### src/rtl/control_sequencer.sv
// Hardwired Mini SRC control unit: common fetch (T0-T2) then an opcode-specific execute sequence.
// Define CONTROL_SEQ_MULDIV_EN to add the mul/div execute sequence; otherwise both decode as nop.
module control_sequencer #(
    parameter logic [4:0] ADD_OP = 5'b00011
) (
    input  logic        clk,
    input  logic        clr,
    input  logic [31:0] IR,
    input  logic        CON_FF,
    input  logic        Stop,
    output logic        PCout,
    output logic        Zlowout,
    output logic        ZHighout,
    output logic        HIout,
    output logic        LOout,
    output logic        InPortout,
    output logic        Cout,
    output logic        MDRout,
    output logic        PCin,
    output logic        IRin,
    output logic        MARin,
    output logic        MDRin,
    output logic        Yin,
    output logic        HIin,
    output logic        LOin,
    output logic        ZHIin,
    output logic        ZLOin,
    output logic        CONin,
    output logic        OutPortin,
    output logic        Gra,
    output logic        Grb,
    output logic        Grc,
    output logic        Rin,
    output logic        Rout,
    output logic        BAout,
    output logic        IncPC,
    output logic        Read,
    output logic        Write,
    output logic [4:0]  operation,
    output logic        Run,
    output logic [4:0]  dbg_state
);

    localparam logic [4:0] OP_LD   = 5'b00000, OP_LDI  = 5'b00001, OP_ST   = 5'b00010;
    localparam logic [4:0] OP_ADD  = 5'b00011, OP_SUB  = 5'b00100, OP_AND  = 5'b00101;
    localparam logic [4:0] OP_OR   = 5'b00110, OP_ROR  = 5'b00111, OP_ROL  = 5'b01000;
    localparam logic [4:0] OP_SHR  = 5'b01001, OP_SHRA = 5'b01010, OP_SHL  = 5'b01011;
    localparam logic [4:0] OP_ADDI = 5'b01100, OP_ANDI = 5'b01101, OP_ORI  = 5'b01110;
    localparam logic [4:0] OP_DIV  = 5'b01111, OP_MUL  = 5'b10000, OP_NEG  = 5'b10001;
    localparam logic [4:0] OP_NOT  = 5'b10010, OP_BR   = 5'b10011, OP_JR   = 5'b10100;
    localparam logic [4:0] OP_IN   = 5'b10110, OP_OUT  = 5'b10111, OP_MFHI = 5'b11000;
    localparam logic [4:0] OP_MFLO = 5'b11001, OP_HALT = 5'b11011;

    typedef enum logic [4:0] {
        S_T0, S_T1, S_T2,
        S_ALU_T3, S_ALU_T4R, S_ALU_T4I, S_ALU_T5,
        S_NEG_T3, S_NEG_T4,
        S_ADR_T3, S_ADR_T4, S_ADR_T5,
        S_LD_T6, S_LD_T7, S_ST_T6, S_ST_T7,
        S_BR_T3, S_BR_T4, S_BR_T5, S_BR_T6,
        S_JR_T3, S_IN_T3, S_OUT_T3, S_MFHI_T3, S_MFLO_T3,
        S_MD_T3, S_MD_T4, S_MD_T5, S_MD_T6,
        S_HALT
    } state_t;

    typedef struct packed {
        logic       pc_out, zlow_out, zhigh_out, hi_out, lo_out, inport_out, c_out, mdr_out;
        logic       pc_in, ir_in, mar_in, mdr_in, y_in, hi_in, lo_in, zhi_in, zlo_in, con_in, outport_in;
        logic       gra, grb, grc, r_in, r_out, ba_out;
        logic       inc_pc, read, write;
        logic [4:0] operation;
    } ctrl_t;

    state_t     state;
    state_t     next_state;
    state_t     last_next;
    ctrl_t      ctrl_q;
    ctrl_t      ctrl_out;
    logic       run_q;
    logic [4:0] opcode;
    logic       is_imm;
    logic       unused_ir;

    assign opcode    = IR[31:27];
    assign unused_ir = ^IR[26:0];
    assign is_imm    = (opcode == OP_ADDI) || (opcode == OP_ANDI) || (opcode == OP_ORI);
    assign last_next = Stop ? S_HALT : S_T0;

    function automatic logic [4:0] imm_code(input logic [4:0] op);
        case (op)
            OP_ANDI: imm_code = OP_AND;
            OP_ORI:  imm_code = OP_OR;
            default: imm_code = OP_ADD;
        endcase
    endfunction

    always_comb begin
        next_state = S_T0;
        case (state)
            S_T0: next_state = S_T1;
            S_T1: next_state = S_T2;
            S_T2: begin
                case (opcode)
                    OP_ADD, OP_SUB, OP_AND, OP_OR, OP_ROR, OP_ROL, OP_SHR, OP_SHRA, OP_SHL,
                    OP_ADDI, OP_ANDI, OP_ORI:  next_state = S_ALU_T3;
                    OP_NEG, OP_NOT:            next_state = S_NEG_T3;
                    OP_LD, OP_LDI, OP_ST:      next_state = S_ADR_T3;
                    OP_BR:                     next_state = S_BR_T3;
                    OP_JR:                     next_state = S_JR_T3;
                    OP_IN:                     next_state = S_IN_T3;
                    OP_OUT:                    next_state = S_OUT_T3;
                    OP_MFHI:                   next_state = S_MFHI_T3;
                    OP_MFLO:                   next_state = S_MFLO_T3;
                    OP_HALT:                   next_state = S_HALT;
`ifdef CONTROL_SEQ_MULDIV_EN
                    OP_MUL, OP_DIV:            next_state = S_MD_T3;
`endif
                    default:                   next_state = last_next;
                endcase
            end
            S_ALU_T3:              next_state = is_imm ? S_ALU_T4I : S_ALU_T4R;
            S_ALU_T4R, S_ALU_T4I:  next_state = S_ALU_T5;
            S_NEG_T3:              next_state = S_NEG_T4;
            S_ADR_T3:              next_state = S_ADR_T4;
            // ldi finishes through the shared ALU write-back step
            S_ADR_T4:              next_state = (opcode == OP_LDI) ? S_ALU_T5 : S_ADR_T5;
            S_ADR_T5:              next_state = (opcode == OP_ST) ? S_ST_T6 : S_LD_T6;
            S_LD_T6:               next_state = S_LD_T7;
            S_ST_T6:               next_state = S_ST_T7;
            S_BR_T3:               next_state = S_BR_T4;
            S_BR_T4:               next_state = S_BR_T5;
            S_BR_T5:               next_state = S_BR_T6;
            S_MD_T3:               next_state = S_MD_T4;
            S_MD_T4:               next_state = S_MD_T5;
            S_MD_T5:               next_state = S_MD_T6;
            S_HALT:                next_state = S_HALT;
            S_ALU_T5, S_NEG_T4, S_LD_T7, S_ST_T7, S_BR_T6, S_JR_T3, S_IN_T3,
            S_OUT_T3, S_MFHI_T3, S_MFLO_T3, S_MD_T6:
                                   next_state = last_next;
            default:               next_state = S_T0;
        endcase
    end

    function automatic ctrl_t decode(input state_t s, input logic [4:0] op);
        ctrl_t c;
        c = '0;
        case (s)
            S_T0:      begin c.pc_out = 1'b1; c.mar_in = 1'b1; c.inc_pc = 1'b1; c.zlo_in = 1'b1; end
            S_T1:      begin c.zlow_out = 1'b1; c.pc_in = 1'b1; c.read = 1'b1; c.mdr_in = 1'b1; end
            S_T2:      begin c.mdr_out = 1'b1; c.ir_in = 1'b1; end
            S_ALU_T3:  begin c.grb = 1'b1; c.r_out = 1'b1; c.y_in = 1'b1; end
            S_ALU_T4R: begin c.grc = 1'b1; c.r_out = 1'b1; c.operation = op; c.zlo_in = 1'b1; end
            S_ALU_T4I: begin c.c_out = 1'b1; c.operation = imm_code(op); c.zlo_in = 1'b1; end
            S_ALU_T5,
            S_NEG_T4:  begin c.zlow_out = 1'b1; c.gra = 1'b1; c.r_in = 1'b1; end
            S_NEG_T3:  begin c.grb = 1'b1; c.r_out = 1'b1; c.operation = op; c.zlo_in = 1'b1; end
            S_ADR_T3:  begin c.grb = 1'b1; c.ba_out = 1'b1; c.y_in = 1'b1; end
            S_ADR_T4:  begin c.c_out = 1'b1; c.operation = ADD_OP; c.zlo_in = 1'b1; end
            S_ADR_T5:  begin c.zlow_out = 1'b1; c.mar_in = 1'b1; end
            S_LD_T6:   begin c.read = 1'b1; c.mdr_in = 1'b1; end
            S_LD_T7:   begin c.mdr_out = 1'b1; c.gra = 1'b1; c.r_in = 1'b1; end
            S_ST_T6:   begin c.gra = 1'b1; c.r_out = 1'b1; c.mdr_in = 1'b1; end
            S_ST_T7:   c.write = 1'b1;
            S_BR_T3:   begin c.gra = 1'b1; c.r_out = 1'b1; c.con_in = 1'b1; end
            S_BR_T4:   begin c.pc_out = 1'b1; c.y_in = 1'b1; end
            S_BR_T5:   begin c.c_out = 1'b1; c.operation = ADD_OP; c.zlo_in = 1'b1; end
            S_BR_T6:   c.zlow_out = 1'b1;
            S_JR_T3:   begin c.gra = 1'b1; c.r_out = 1'b1; c.pc_in = 1'b1; end
            S_IN_T3:   begin c.inport_out = 1'b1; c.gra = 1'b1; c.r_in = 1'b1; end
            S_OUT_T3:  begin c.gra = 1'b1; c.r_out = 1'b1; c.outport_in = 1'b1; end
            S_MFHI_T3: begin c.hi_out = 1'b1; c.gra = 1'b1; c.r_in = 1'b1; end
            S_MFLO_T3: begin c.lo_out = 1'b1; c.gra = 1'b1; c.r_in = 1'b1; end
`ifdef CONTROL_SEQ_MULDIV_EN
            S_MD_T3:   begin c.gra = 1'b1; c.r_out = 1'b1; c.y_in = 1'b1; end
            S_MD_T4:   begin
                c.grb = 1'b1; c.r_out = 1'b1; c.operation = op; c.zhi_in = 1'b1; c.zlo_in = 1'b1;
            end
            S_MD_T5:   begin c.zlow_out = 1'b1; c.lo_in = 1'b1; end
            S_MD_T6:   begin c.zhigh_out = 1'b1; c.hi_in = 1'b1; end
`endif
            default:   c = '0;
        endcase
        return c;
    endfunction

    always_ff @(posedge clk) begin
        if (!clr) begin
            state  <= S_T0;
            ctrl_q <= decode(S_T0, opcode);
            run_q  <= 1'b1;
        end else begin
            state  <= next_state;
            ctrl_q <= decode(next_state, opcode);
            run_q  <= (next_state != S_HALT);
        end
    end

    // Holding clr low forces every control quiet, even though state already sits at T0.
    assign ctrl_out  = clr ? ctrl_q : '0;
    assign Run       = clr & run_q;
    assign dbg_state = state;

    assign PCout     = ctrl_out.pc_out;
    assign Zlowout   = ctrl_out.zlow_out;
    assign ZHighout  = ctrl_out.zhigh_out;
    assign HIout     = ctrl_out.hi_out;
    assign LOout     = ctrl_out.lo_out;
    assign InPortout = ctrl_out.inport_out;
    assign Cout      = ctrl_out.c_out;
    assign MDRout    = ctrl_out.mdr_out;
    assign PCin      = ctrl_out.pc_in | (clr & (state == S_BR_T6) & CON_FF);
    assign IRin      = ctrl_out.ir_in;
    assign MARin     = ctrl_out.mar_in;
    assign MDRin     = ctrl_out.mdr_in;
    assign Yin       = ctrl_out.y_in;
    assign HIin      = ctrl_out.hi_in;
    assign LOin      = ctrl_out.lo_in;
    assign ZHIin     = ctrl_out.zhi_in;
    assign ZLOin     = ctrl_out.zlo_in;
    assign CONin     = ctrl_out.con_in;
    assign OutPortin = ctrl_out.outport_in;
    assign Gra       = ctrl_out.gra;
    assign Grb       = ctrl_out.grb;
    assign Grc       = ctrl_out.grc;
    assign Rin       = ctrl_out.r_in;
    assign Rout      = ctrl_out.r_out;
    assign BAout     = ctrl_out.ba_out;
    assign IncPC     = ctrl_out.inc_pc;
    assign Read      = ctrl_out.read;
    assign Write     = ctrl_out.write;
    assign operation = ctrl_out.operation;

endmodule

### config.mk
export PLATFORM = asap7
export DESIGN_NAME = control_sequencer
export DESIGN_NICKNAME = d
export VERILOG_FILES = /design/src/rtl/control_sequencer.sv
export SDC_FILE = /design/constraint.sdc
export NUM_CORES = 1
export LEC_CHECK = 0
export BUFFER_PORTS_ARGS = -buffer_cell BUFx2_ASAP7_75t_R
export CAP_MARGIN = 5
export CORE_MARGIN = 1
export CORE_UTILIZATION = 48
export CORNER = TC
export CTS_CLUSTER_DIAMETER = 20
export CTS_CLUSTER_SIZE = 10
export DETAILED_ROUTE_END_ITERATION = 16
export PLACE_DENSITY = 0.78
export SETUP_SLACK_MARGIN = 20.0
export SYNTH_ARGS = -nofsm -noshare
export SYNTH_HDL_FRONTEND = slang
export SYNTH_SLANG_ARGS = --single-unit
### constraint.sdc
# times in ps, capacitances in fF
create_clock -name clk -period 350 [get_ports clk]
set_input_delay 35 -clock clk [delete_from_list [all_inputs] [get_ports clk]]
set_output_delay 35 -clock clk [all_outputs]
set_load 2 [all_outputs]
==> results of run 1 <==
==> cell usage in the layout (no fill, tap or decap), types with 4 or more instances in the layout <==
cell / synthesis / final
OR3x1: 9 / 9
BUFx3: 7 / 46
BUFx2: 15 / 50
AND2x4: 1 / 6
TIELOx1: 1 / 4
BUFx6f: 6 / 16
OR2x2: 6 / 6
NAND2x2: 0 / 4
OA211x2: 8 / 8
NOR2x1: 36 / 36
AND4x1: 12 / 11
AOI21x1: 7 / 7
OA21x2: 9 / 9
NAND2x1: 16 / 12
INVx1: 9 / 9
OAI21x1: 5 / 5
AND2x2: 25 / 20
AO21x1: 16 / 15
AND3x1: 23 / 22
AND5x1: 5 / 4
DFFHQNx1: 35 / 33
==> worst paths after layout <==
check / from / endpoint / slack, ps / cells after the start
setup / recovery: dbg_state[3]$_SDFF_PN0_ / ctrl_q[9]$_SDFF_PN0_ / 4 / 9
hold / removal: IR[30] / ctrl_q[3]$_SDFF_PN0_ / 23 / 3
setup reg to reg: dbg_state[3]$_SDFF_PN0_ / ctrl_q[9]$_SDFF_PN0_ / 4 / 9
hold reg to reg: dbg_state[2]$_SDFF_PN0_ / ctrl_q[21]$_SDFF_PN0_ / 100 / 2
==> flip-flops by register name, indices dropped and copies added, names as in the netlist <==
name,flops
ctrl_q,29
dbg_state,5
run_q,1
==> report_power, final <==
| group | internal, mW | total [mW] | switching, mW |
|---|---|---|---|
| clock network | 0.0320 | 0.0679 | 0.0359 |
| logic | 0.300 | 0.549 | 0.249 |
| registers | 0.177 | 0.197 | 0.0194 |
==> repair_timing <==
| action | 4_1_cts | 5_1_grt |
|---|---|---|
| endpoints found under the setup margin | 23 | 23 |
| setup buffers | 12 | 7 |
| hold buffers | 0 | 0 |
| endpoints found under the hold margin | 0 | 0 |
| resized for setup | 22 | 7 |
| pin swaps | 19 | 11 |
==> kinds of logic after synthesis <==
family                 after synthesis  share of synthesized area, %
flip-flops                          35                          29.5
buffers and inverters               43                          9.79
AO/OA/AOI/OAI                       59                          19.7
XOR/XNOR                             3                          1.39
AND/OR/NAND/NOR                    146                          39.5
other                                1                         0.127
==> cell type report <==
class,instances,area (um^2)
tap,62,1.81
tie,4,0.175
fill,368,25.5
sequential,35,10.2
multi-input combinational,208,21.8
timing repair buffer,105,9.49
clock buffer,8,0.714
inverter,14,0.758
==> cells in the mapped netlist, types with 7 or more instances <==
library cell,number,area share [%]
NOR2x1,36,9.1
AND3x1,23,5.8
AND2x2,25,6.3
OA21x2,9,2.7
INVx1,9,1.1
DFFHQNx1,35,30
OA211x2,8,2.7
AO21x1,16,4.1
AOI21x1,7,2.4
AND4x1,12,3.5
BUFx2,15,3.2
OR3x1,9,2.3
NAND2x1,16,4.1
BUFx3,7,1.8
==> layer usage <==
metal | wire [um] | global-route usage [%] | up-vias
M7 | 0 | 0 | -
M1 | - | - | 1166
M3 | 337 | 15.1 | 191
M6 | 0 | 0 | 0
M4 | 84 | 2.24 | 23
M5 | 21 | 2.68 | 0
M2 | 254 | 17.4 | 1403
==> tightest hold or removal path: stages <==
cell and delay [ps]:
BUFx2 17, BUFx6f 21, AND3x1 17
==> stage by stage <==
step | instance area, um^2 | util, %
finish | 45.0 | 63.8
CTS | 44.1 | 62.5
global placement | 41.4 | 58.8
detailed placement | 41.4 | 58.8
global route | 45.0 | 63.8
floorplan | 34.9 | -
==> impl_metrics.ini, run 1 <==
[synth]
yosysUniqueCellTypes = 39
synth_ff_type = DFFHQNx1
ys_warn_count = 1
synth_seq_area_share_pct = 29.5
ys_ff_latch = 35
synthesis.area_um2 = 34.6
ys_async_sr_fraction_pct = 0
synthCells = 287
synth_area_per_cell_um2 = 0.120

[placed_design]
dpl.hpwl_um = 540
gp_congestion = 0.526
portBuffers = 43
post-place-ws_ps = -3.42
post-place-cells = 409

[clocking]
htreeDepth = 2
clkSlewWorstSetupHoldPaths_ps = 32
root_buffer = BUFx2
clkLatencyLatePin_ps = 52
clk_path_buf_depth = 2
numCtsBuffers = 5
cts_tree = built
cts.sinks = 35

[detailed_routing]
viasPerCell = 6.38
drtAntennaViolNets = 0
drtPass1Iterations = 4
drt_wl_total_um = 697
post_drt_wl_per_cell_um = 1.60
drt_iter0_drc = 72
drc_errors = 0
dr_total_vias = 2783

[timing]
finalCritPeriodShare_pct = 98.8
fin_tns_setup_ps = 0
final.min_clock_period_ps = 346
max_clock_freq_mhz = 2890
hold_slack_ps = 23.2
worst_slack_ps = 4.32
worst_pin_slew_ps = 110
clock_skew_ps = 5.19
drv_slew = 0
setup_viol_count_final = 0
slew_headroom_pct = 65.7
hold_violations = 0
rsz0062_at_grt = true

[grt]
grt_max_degree = 30
grt_pass1_wl_um = 1120
track_usage_pct = 7.69
globalRouteOverflowTotal = 0
grt_pass1_vias = 2502

[critical_path]
critical-path-slowest-cell = DFFHQNx1
cp_cell_sequence = BUFx6f -> AND2x4 -> AO22x1 -> AO32x1 -> NOR3x1 -> AND3x2 -> OA211x2 -> AO221x2 -> OA31x2
worstSetupPathType = flip-flop to flip-flop
arrival_ps = 385
start_kind = flip-flop
crit_family = compound AO/OA/AOI/OAI gates
endpoint_kind = flip-flop
critPathBufInv = 1
cp_max_fo = 4
critPathMaxStageDelay_ps = 74
cp.required_ps = 389

[layout]
final_layout_size_suffix_gt1_share_pct = 51.1
area_delta_synth_final_pct = 30.2
n_antenna_cell = 0
fin_nets = 409
fin_cells = 436

[floorplanning]
die_x_um = 10.5
core-area_um2 = 70.5
die-area_um2 = 110
die_y_um = 10.5
pin_count = 75
initial_core_util_pct = 49.0
num_rows = 31

[power]
finalPower_mw = 0.813
powerDensity_nw_per_um2 = 18100
ir_worst_vdd_uv = 4930
p_leak_nw = 46.5

[min_path]
hp-class = input port to flip-flop

[flow_run]
maxCapViolations = 0

[status]
outcome = finished, final reports clean
(Power assumes the default switching activity.)
==> run 2, diff against run 1 <==
--- a/config.mk
+++ b/config.mk
@@ -8,12 +8,11 @@
 export BUFFER_PORTS_ARGS = -buffer_cell BUFx2_ASAP7_75t_R
 export CAP_MARGIN = 5
 export CORE_MARGIN = 1
-export CORE_UTILIZATION = 48
+export CORE_UTILIZATION = 30
 export CORNER = TC
-export CTS_CLUSTER_DIAMETER = 20
+export CTS_CLUSTER_DIAMETER = 15
 export CTS_CLUSTER_SIZE = 10
 export DETAILED_ROUTE_END_ITERATION = 16
-export PLACE_DENSITY = 0.78
 export SETUP_SLACK_MARGIN = 20.0
 export SYNTH_ARGS = -nofsm -noshare
 export SYNTH_HDL_FRONTEND = slang
==> run 2 against run 1 <==
Effect of this change: the flow now finishes with violations (setup timing); count of clock-buffer cells in the layout did not move; cell count rose by 3.4%; total power rose by 0.64%; register-to-register slack got worse by 7 ps; combinational power fell by 0.7%; global-route usage fell by 2.3 points; critical endpoint unchanged; largest power group unchanged; highest routed layer unchanged.
==> impl_metrics.ini, run 2 (synthesized netlist as in run 1, its figures left out) <==
[layout]
fin_nets = 408
area_delta_synth_final_pct = 31.0
fin_cells = 451
fin_area_um2 = 45.3
n_antenna_cell = 0
layout_common_cells = 46 x BUFx2, 43 x BUFx3, 35 x NOR2x1
top_register = ctrl_q
final_core_util_pct = 40.2
layout_commonest_cell = BUFx2
final_layout_size_suffix_gt1_share_pct = 50.4
largest_reg_flops = 29

[grt]
globalRouteOverflowTotal = 0
grt_max_degree = 28
grt_pass1_vias = 2443
track_usage_pct = 5.39
grt_pass1_wl_um = 1160

[detailed_routing]
m2_length_um = 310
drt_wl_total_um = 757
drc_errors = 0
drtPass1Iterations = 4
drtAntennaViolNets = 0
viasPerCell = 6.25
wl_m4_um = 64
post_drt_wl_per_cell_um = 1.68
dr_total_vias = 2818
drt_iter0_drc = 58
wl_m3_um = 355

[placed_design]
placed_cell_area_um2 = 41.5
gp_congestion = 0.597
portBuffers = 43
dpl.hpwl_um = 568
post-place-cells = 420

[critical_path]
cp.required_ps = 400
start_kind = flip-flop
critPathMaxStageDelay_ps = 61
endpoint_kind = flip-flop
worstSetupPathType = flip-flop to flip-flop
critical-path-slowest-cell = DFFHQNx1
arrival_ps = 403
cp_max_fo = 5
cp_cell_sequence = BUFx6f -> AND2x4 -> AND4x2 -> AND4x1 -> NOR3x1 -> AND3x2 -> OA211x2 -> AO221x2 -> OA31x2

[timing]
setup_viol_count_final = 2
rsz0062_at_grt = true
final.min_clock_period_ps = 353
clock_skew_ps = 3.56
worst_slack_ps = -3.07
drv_slew = 0
slew_headroom_pct = 72.9
hold_violations = 0
finalCritPeriodShare_pct = 101
max_clock_freq_mhz = 2830
worst_pin_slew_ps = 86.6
fin_tns_setup_ps = -6.10

[power]
powerDensity_nw_per_um2 = 18100
ir_worst_vdd_uv = 6870
p_leak_nw = 46.0

[clocking]
root_buffer = BUFx4
hold_buffers = 0
clkSlewWorstSetupHoldPaths_ps = 22
htreeDepth = 2
cts.sinks = 35
cts_tree = built
numCtsBuffers = 5
clk_path_buf_depth = 2
clkLatencyLatePin_ps = 55

[flow_run]
maxCapViolations = 0

[status]
violations = setup timing
outcome = finished with violations

[floorplanning]
die-area_um2 = 162
pin_count = 75
die_x_um = 12.7
core-area_um2 = 113
num_rows = 39
die_y_um = 12.7
initial_core_util_pct = 30.7

[min_path]
hp-class = input port to flip-flop
[run 2: cell count changes in the layout (fill, tap and decap cells not counted), sizes merged]
cell / before / now
BUF: 113 / 112
[run 2: power breakdown]
part | switching, mW | internal (mW) | total [mW] | leakage, nW
Sequential | 0.0156 | 0.177 | 0.193 | 7.83
Combinational | 0.252 | 0.293 | 0.545 | 37.1
Clock | 0.0370 | 0.0433 | 0.0803 | 1.04
Total | 0.305 | 0.514 | 0.819 | 46.0
[run 2: final timing paths]
check                                             start  depth (start not counted)  slack, ps                   end
worst max-delay path            dbg_state[3]$_SDFF_PN0_                          9         -3  ctrl_q[9]$_SDFF_PN0_
worst min-delay path                             IR[31]                          3         25  ctrl_q[4]$_SDFF_PN0_
worst max register to register  dbg_state[3]$_SDFF_PN0_                          9         -3  ctrl_q[9]$_SDFF_PN0_
worst min register to register  dbg_state[4]$_SDFF_PN0_                          3         99  ctrl_q[6]$_SDFF_PN0_
[run 2: timing repair]
action	CTS	global route
resized for setup	10	5
pin swaps	12	13
endpoints found under the hold margin	0	0
endpoints found under the setup margin	17	21
cloned	1	0
setup buffers	7	15
[run 2: metrics by stage]
stage | hold slack (ps) | total power [mW] | worst slack (ps)
CTS | 23.8 | 0.764 | 1.55
detailed placement | 83.7 | 0.658 | -2.73
floorplan | 57.1 | 0.547 | 15.5
global route | 24.6 | 0.844 | -7.15
finish | 24.7 | 0.819 | -3.07
global placement | 83.7 | 0.657 | -0.986
[run 2: routing by layer]
metal  vias up  GRT usage (%)  part of all wire, %
M2        1465           13.0                   41
M7           -              0                    0
M6           0              0                    0
M4          28           1.66                  8.5
M3         161           9.85                   47
M1        1164              -                    -
M5           0           1.89                  3.6
[run 2: final cells by class]
class / instances / area [um^2]
fill: 570 / 67.3
tap: 78 / 2.27
timing repair buffer: 104 / 9.56
multi-input combinational: 208 / 21.5
tie: 4 / 0.175
inverter: 14 / 0.685
clock buffer: 8 / 0.860
sequential: 35 / 10.2
[run 2: critical path, delay by kind of cell (launching register included)]
family / cells / cell delay [ps]
simple gates: 5 / 156
compound gates: 3 / 102
flops: 1 / 61
buf+inv: 1 / 26
==> run 3, diff against run 2 <==
--- a/config.mk
+++ b/config.mk
@@ -13,6 +13,7 @@
 export CTS_CLUSTER_DIAMETER = 15
 export CTS_CLUSTER_SIZE = 10
 export DETAILED_ROUTE_END_ITERATION = 16
+export RECOVER_POWER = 100
 export SETUP_SLACK_MARGIN = 20.0
 export SYNTH_ARGS = -nofsm -noshare
 export SYNTH_HDL_FRONTEND = slang
==> run 3 against run 2 <==
Effect of this change: the run still ends with setup timing unresolved; first-iteration DRC count rose by 5.2%; sequential share of layout area grew 0.051 points; via count hardly changed; critical path type unchanged; largest cell class unchanged; largest power group unchanged; highest routed layer unchanged.
==> impl_metrics.ini, run 3 (synthesized netlist as in run 1, its figures left out) <==
[timing]
max_clock_freq_mhz = 2830
rsz0062_at_grt = true
slew_headroom_pct = 61.7
setup_viol_count_final = 2
finalCritPeriodShare_pct = 101
hold_violations = 0
final.min_clock_period_ps = 353
drv_slew = 0
worst_slack_ps = -3.28
clock_skew_ps = 3.69
worst_pin_slew_ps = 123

[floorplanning]
core-area_um2 = 113
initial_core_util_pct = 30.7
num_rows = 39
die_x_um = 12.7
die_y_um = 12.7
die-area_um2 = 162
pin_count = 75

[min_path]
hp-class = input port to flip-flop
worstHoldStart = IR[31]

[detailed_routing]
dr_total_vias = 2820
m2_length_um = 309
viasPerCell = 6.25
drtAntennaViolNets = 0
wl_m4_um = 67
wl_m3_um = 354
drc_errors = 0
post_drt_wl_per_cell_um = 1.68
drt_wl_total_um = 757
drt_iter0_drc = 61
drtPass1Iterations = 4

[grt]
grt_max_degree = 28
grt_pass1_vias = 2443
track_usage_pct = 5.39
globalRouteOverflowTotal = 0
grt_pass1_wl_um = 1160

[critical_path]
start_kind = flip-flop
critPathMaxStageDelay_ps = 61
arrival_ps = 403
cp_max_fo = 5
r2r-start = dbg_state[3]$_SDFF_PN0_
crit_family = simple AND/OR/NAND/NOR gates
cp_cell_sequence = BUFx6f -> AND2x4 -> AND4x2 -> AND4x1 -> NOR3x1 -> AND3x2 -> OA211x2 -> AO221x2 -> OA31x2
setup.worst_path.start = dbg_state[3]$_SDFF_PN0_
cp.required_ps = 400
critical-path-slowest-cell = DFFHQNx1
worstSetupPathType = flip-flop to flip-flop
endpoint_kind = flip-flop
critPathBufInv = 1

[layout]
n_antenna_cell = 0
final_core_util_pct = 40.1
fin_cells = 451
top_register = ctrl_q
layout_commonest_cell = BUFx2
fin_area_um2 = 45.2
fin_nets = 408
largest_reg_flops = 29
area_delta_synth_final_pct = 30.7
layout_common_cells = 48 x BUFx2, 42 x BUFx3, 35 x NOR2x1
final_layout_size_suffix_gt1_share_pct = 50.1

[power]
powerDensity_nw_per_um2 = 18100
ir_worst_vdd_uv = 6860
finalPower_mw = 0.817
p_leak_nw = 45.8

[clocking]
numCtsBuffers = 5
clkLatencyLatePin_ps = 55
clkSlewWorstSetupHoldPaths_ps = 22
cts.sinks = 35
hold_buffers = 0
clk_path_buf_depth = 2
root_buffer = BUFx4
htreeDepth = 2
cts_tree = built

[status]
violations = setup timing
outcome = finished with violations

[placed_design]
placed_cell_area_um2 = 41.5
post-place-ws_ps = -2.73
gp_congestion = 0.597
dpl.hpwl_um = 568
portBuffers = 43
post-place-cells = 420

[flow_run]
maxCapViolations = 0
==> run 3: cell types whose count changed in the layout (fill, tap and decap cells not counted) <==
cell,change
INVx2,-1
BUFx6f,-1
BUFx3,-1
BUFx2,+2
INVx1,+1
==> run 3: per-layer routing <==
metal / track usage [%] / vias up / share of wire (%)
M3: 9.85 / 173 / 47
M5: 1.89 / 0 / 3.4
M2: 13.0 / 1457 / 41
M7: 0 / - / 0
M6: 0 / 0 / 0
M1: - / 1164 / -
M4: 1.66 / 26 / 8.9
==> run 3: power by group <==
| group | internal, mW | leakage, nW | switching (mW) |
|---|---|---|---|
| logic | 0.292 | 36.9 | 0.252 |
| clock network | 0.0433 | 1.04 | 0.0370 |
| registers | 0.177 | 7.83 | 0.0156 |
==> run 3: final cells by class <==
| cell class | instances | area [um^2] |
|---|---|---|
| well taps | 78 | 2.27 |
| flip-flops and latches | 35 | 10.2 |
| clock buffers | 8 | 0.860 |
| multi-input cells | 208 | 21.5 |
| tie cells | 4 | 0.175 |
| fillers | 569 | 67.4 |
| repair buffers | 104 | 9.48 |
| inverters | 14 | 0.671 |
==> run 3: final timing paths <==
kind	cells after the start	end	slack [ps]
setup reg to reg	9	ctrl_q[9]$_SDFF_PN0_	-3
hold reg to reg	3	ctrl_q[6]$_SDFF_PN0_	99
setup / recovery	9	ctrl_q[9]$_SDFF_PN0_	-3
hold / removal	3	ctrl_q[4]$_SDFF_PN0_	25
==> run 3: metrics by stage <==
stage | setup TNS [ps] | hold WS (ps)
2_1_floorplan | 0 | 57.1
3_3_place_gp | -0.986 | 83.7
3_5_place_dp | -2.73 | 83.7
4_1_cts | 0 | 23.8
5_1_grt | -16.6 | 24.6
6_report | -6.51 | 24.7
==> run 3: worst min-delay path, stage by stage <==
cell and delay, ps:
BUFx2 20, BUFx3 22, AND3x1 16
==> run 3: repair_timing <==
action / in CTS / in global routing
resized for setup: 10 / 5
endpoints found under the hold margin: 0 / 0
pin swaps: 12 / 13
gates cloned: 1 / 0
setup buffers: 7 / 15
endpoints found under the setup margin: 17 / 21
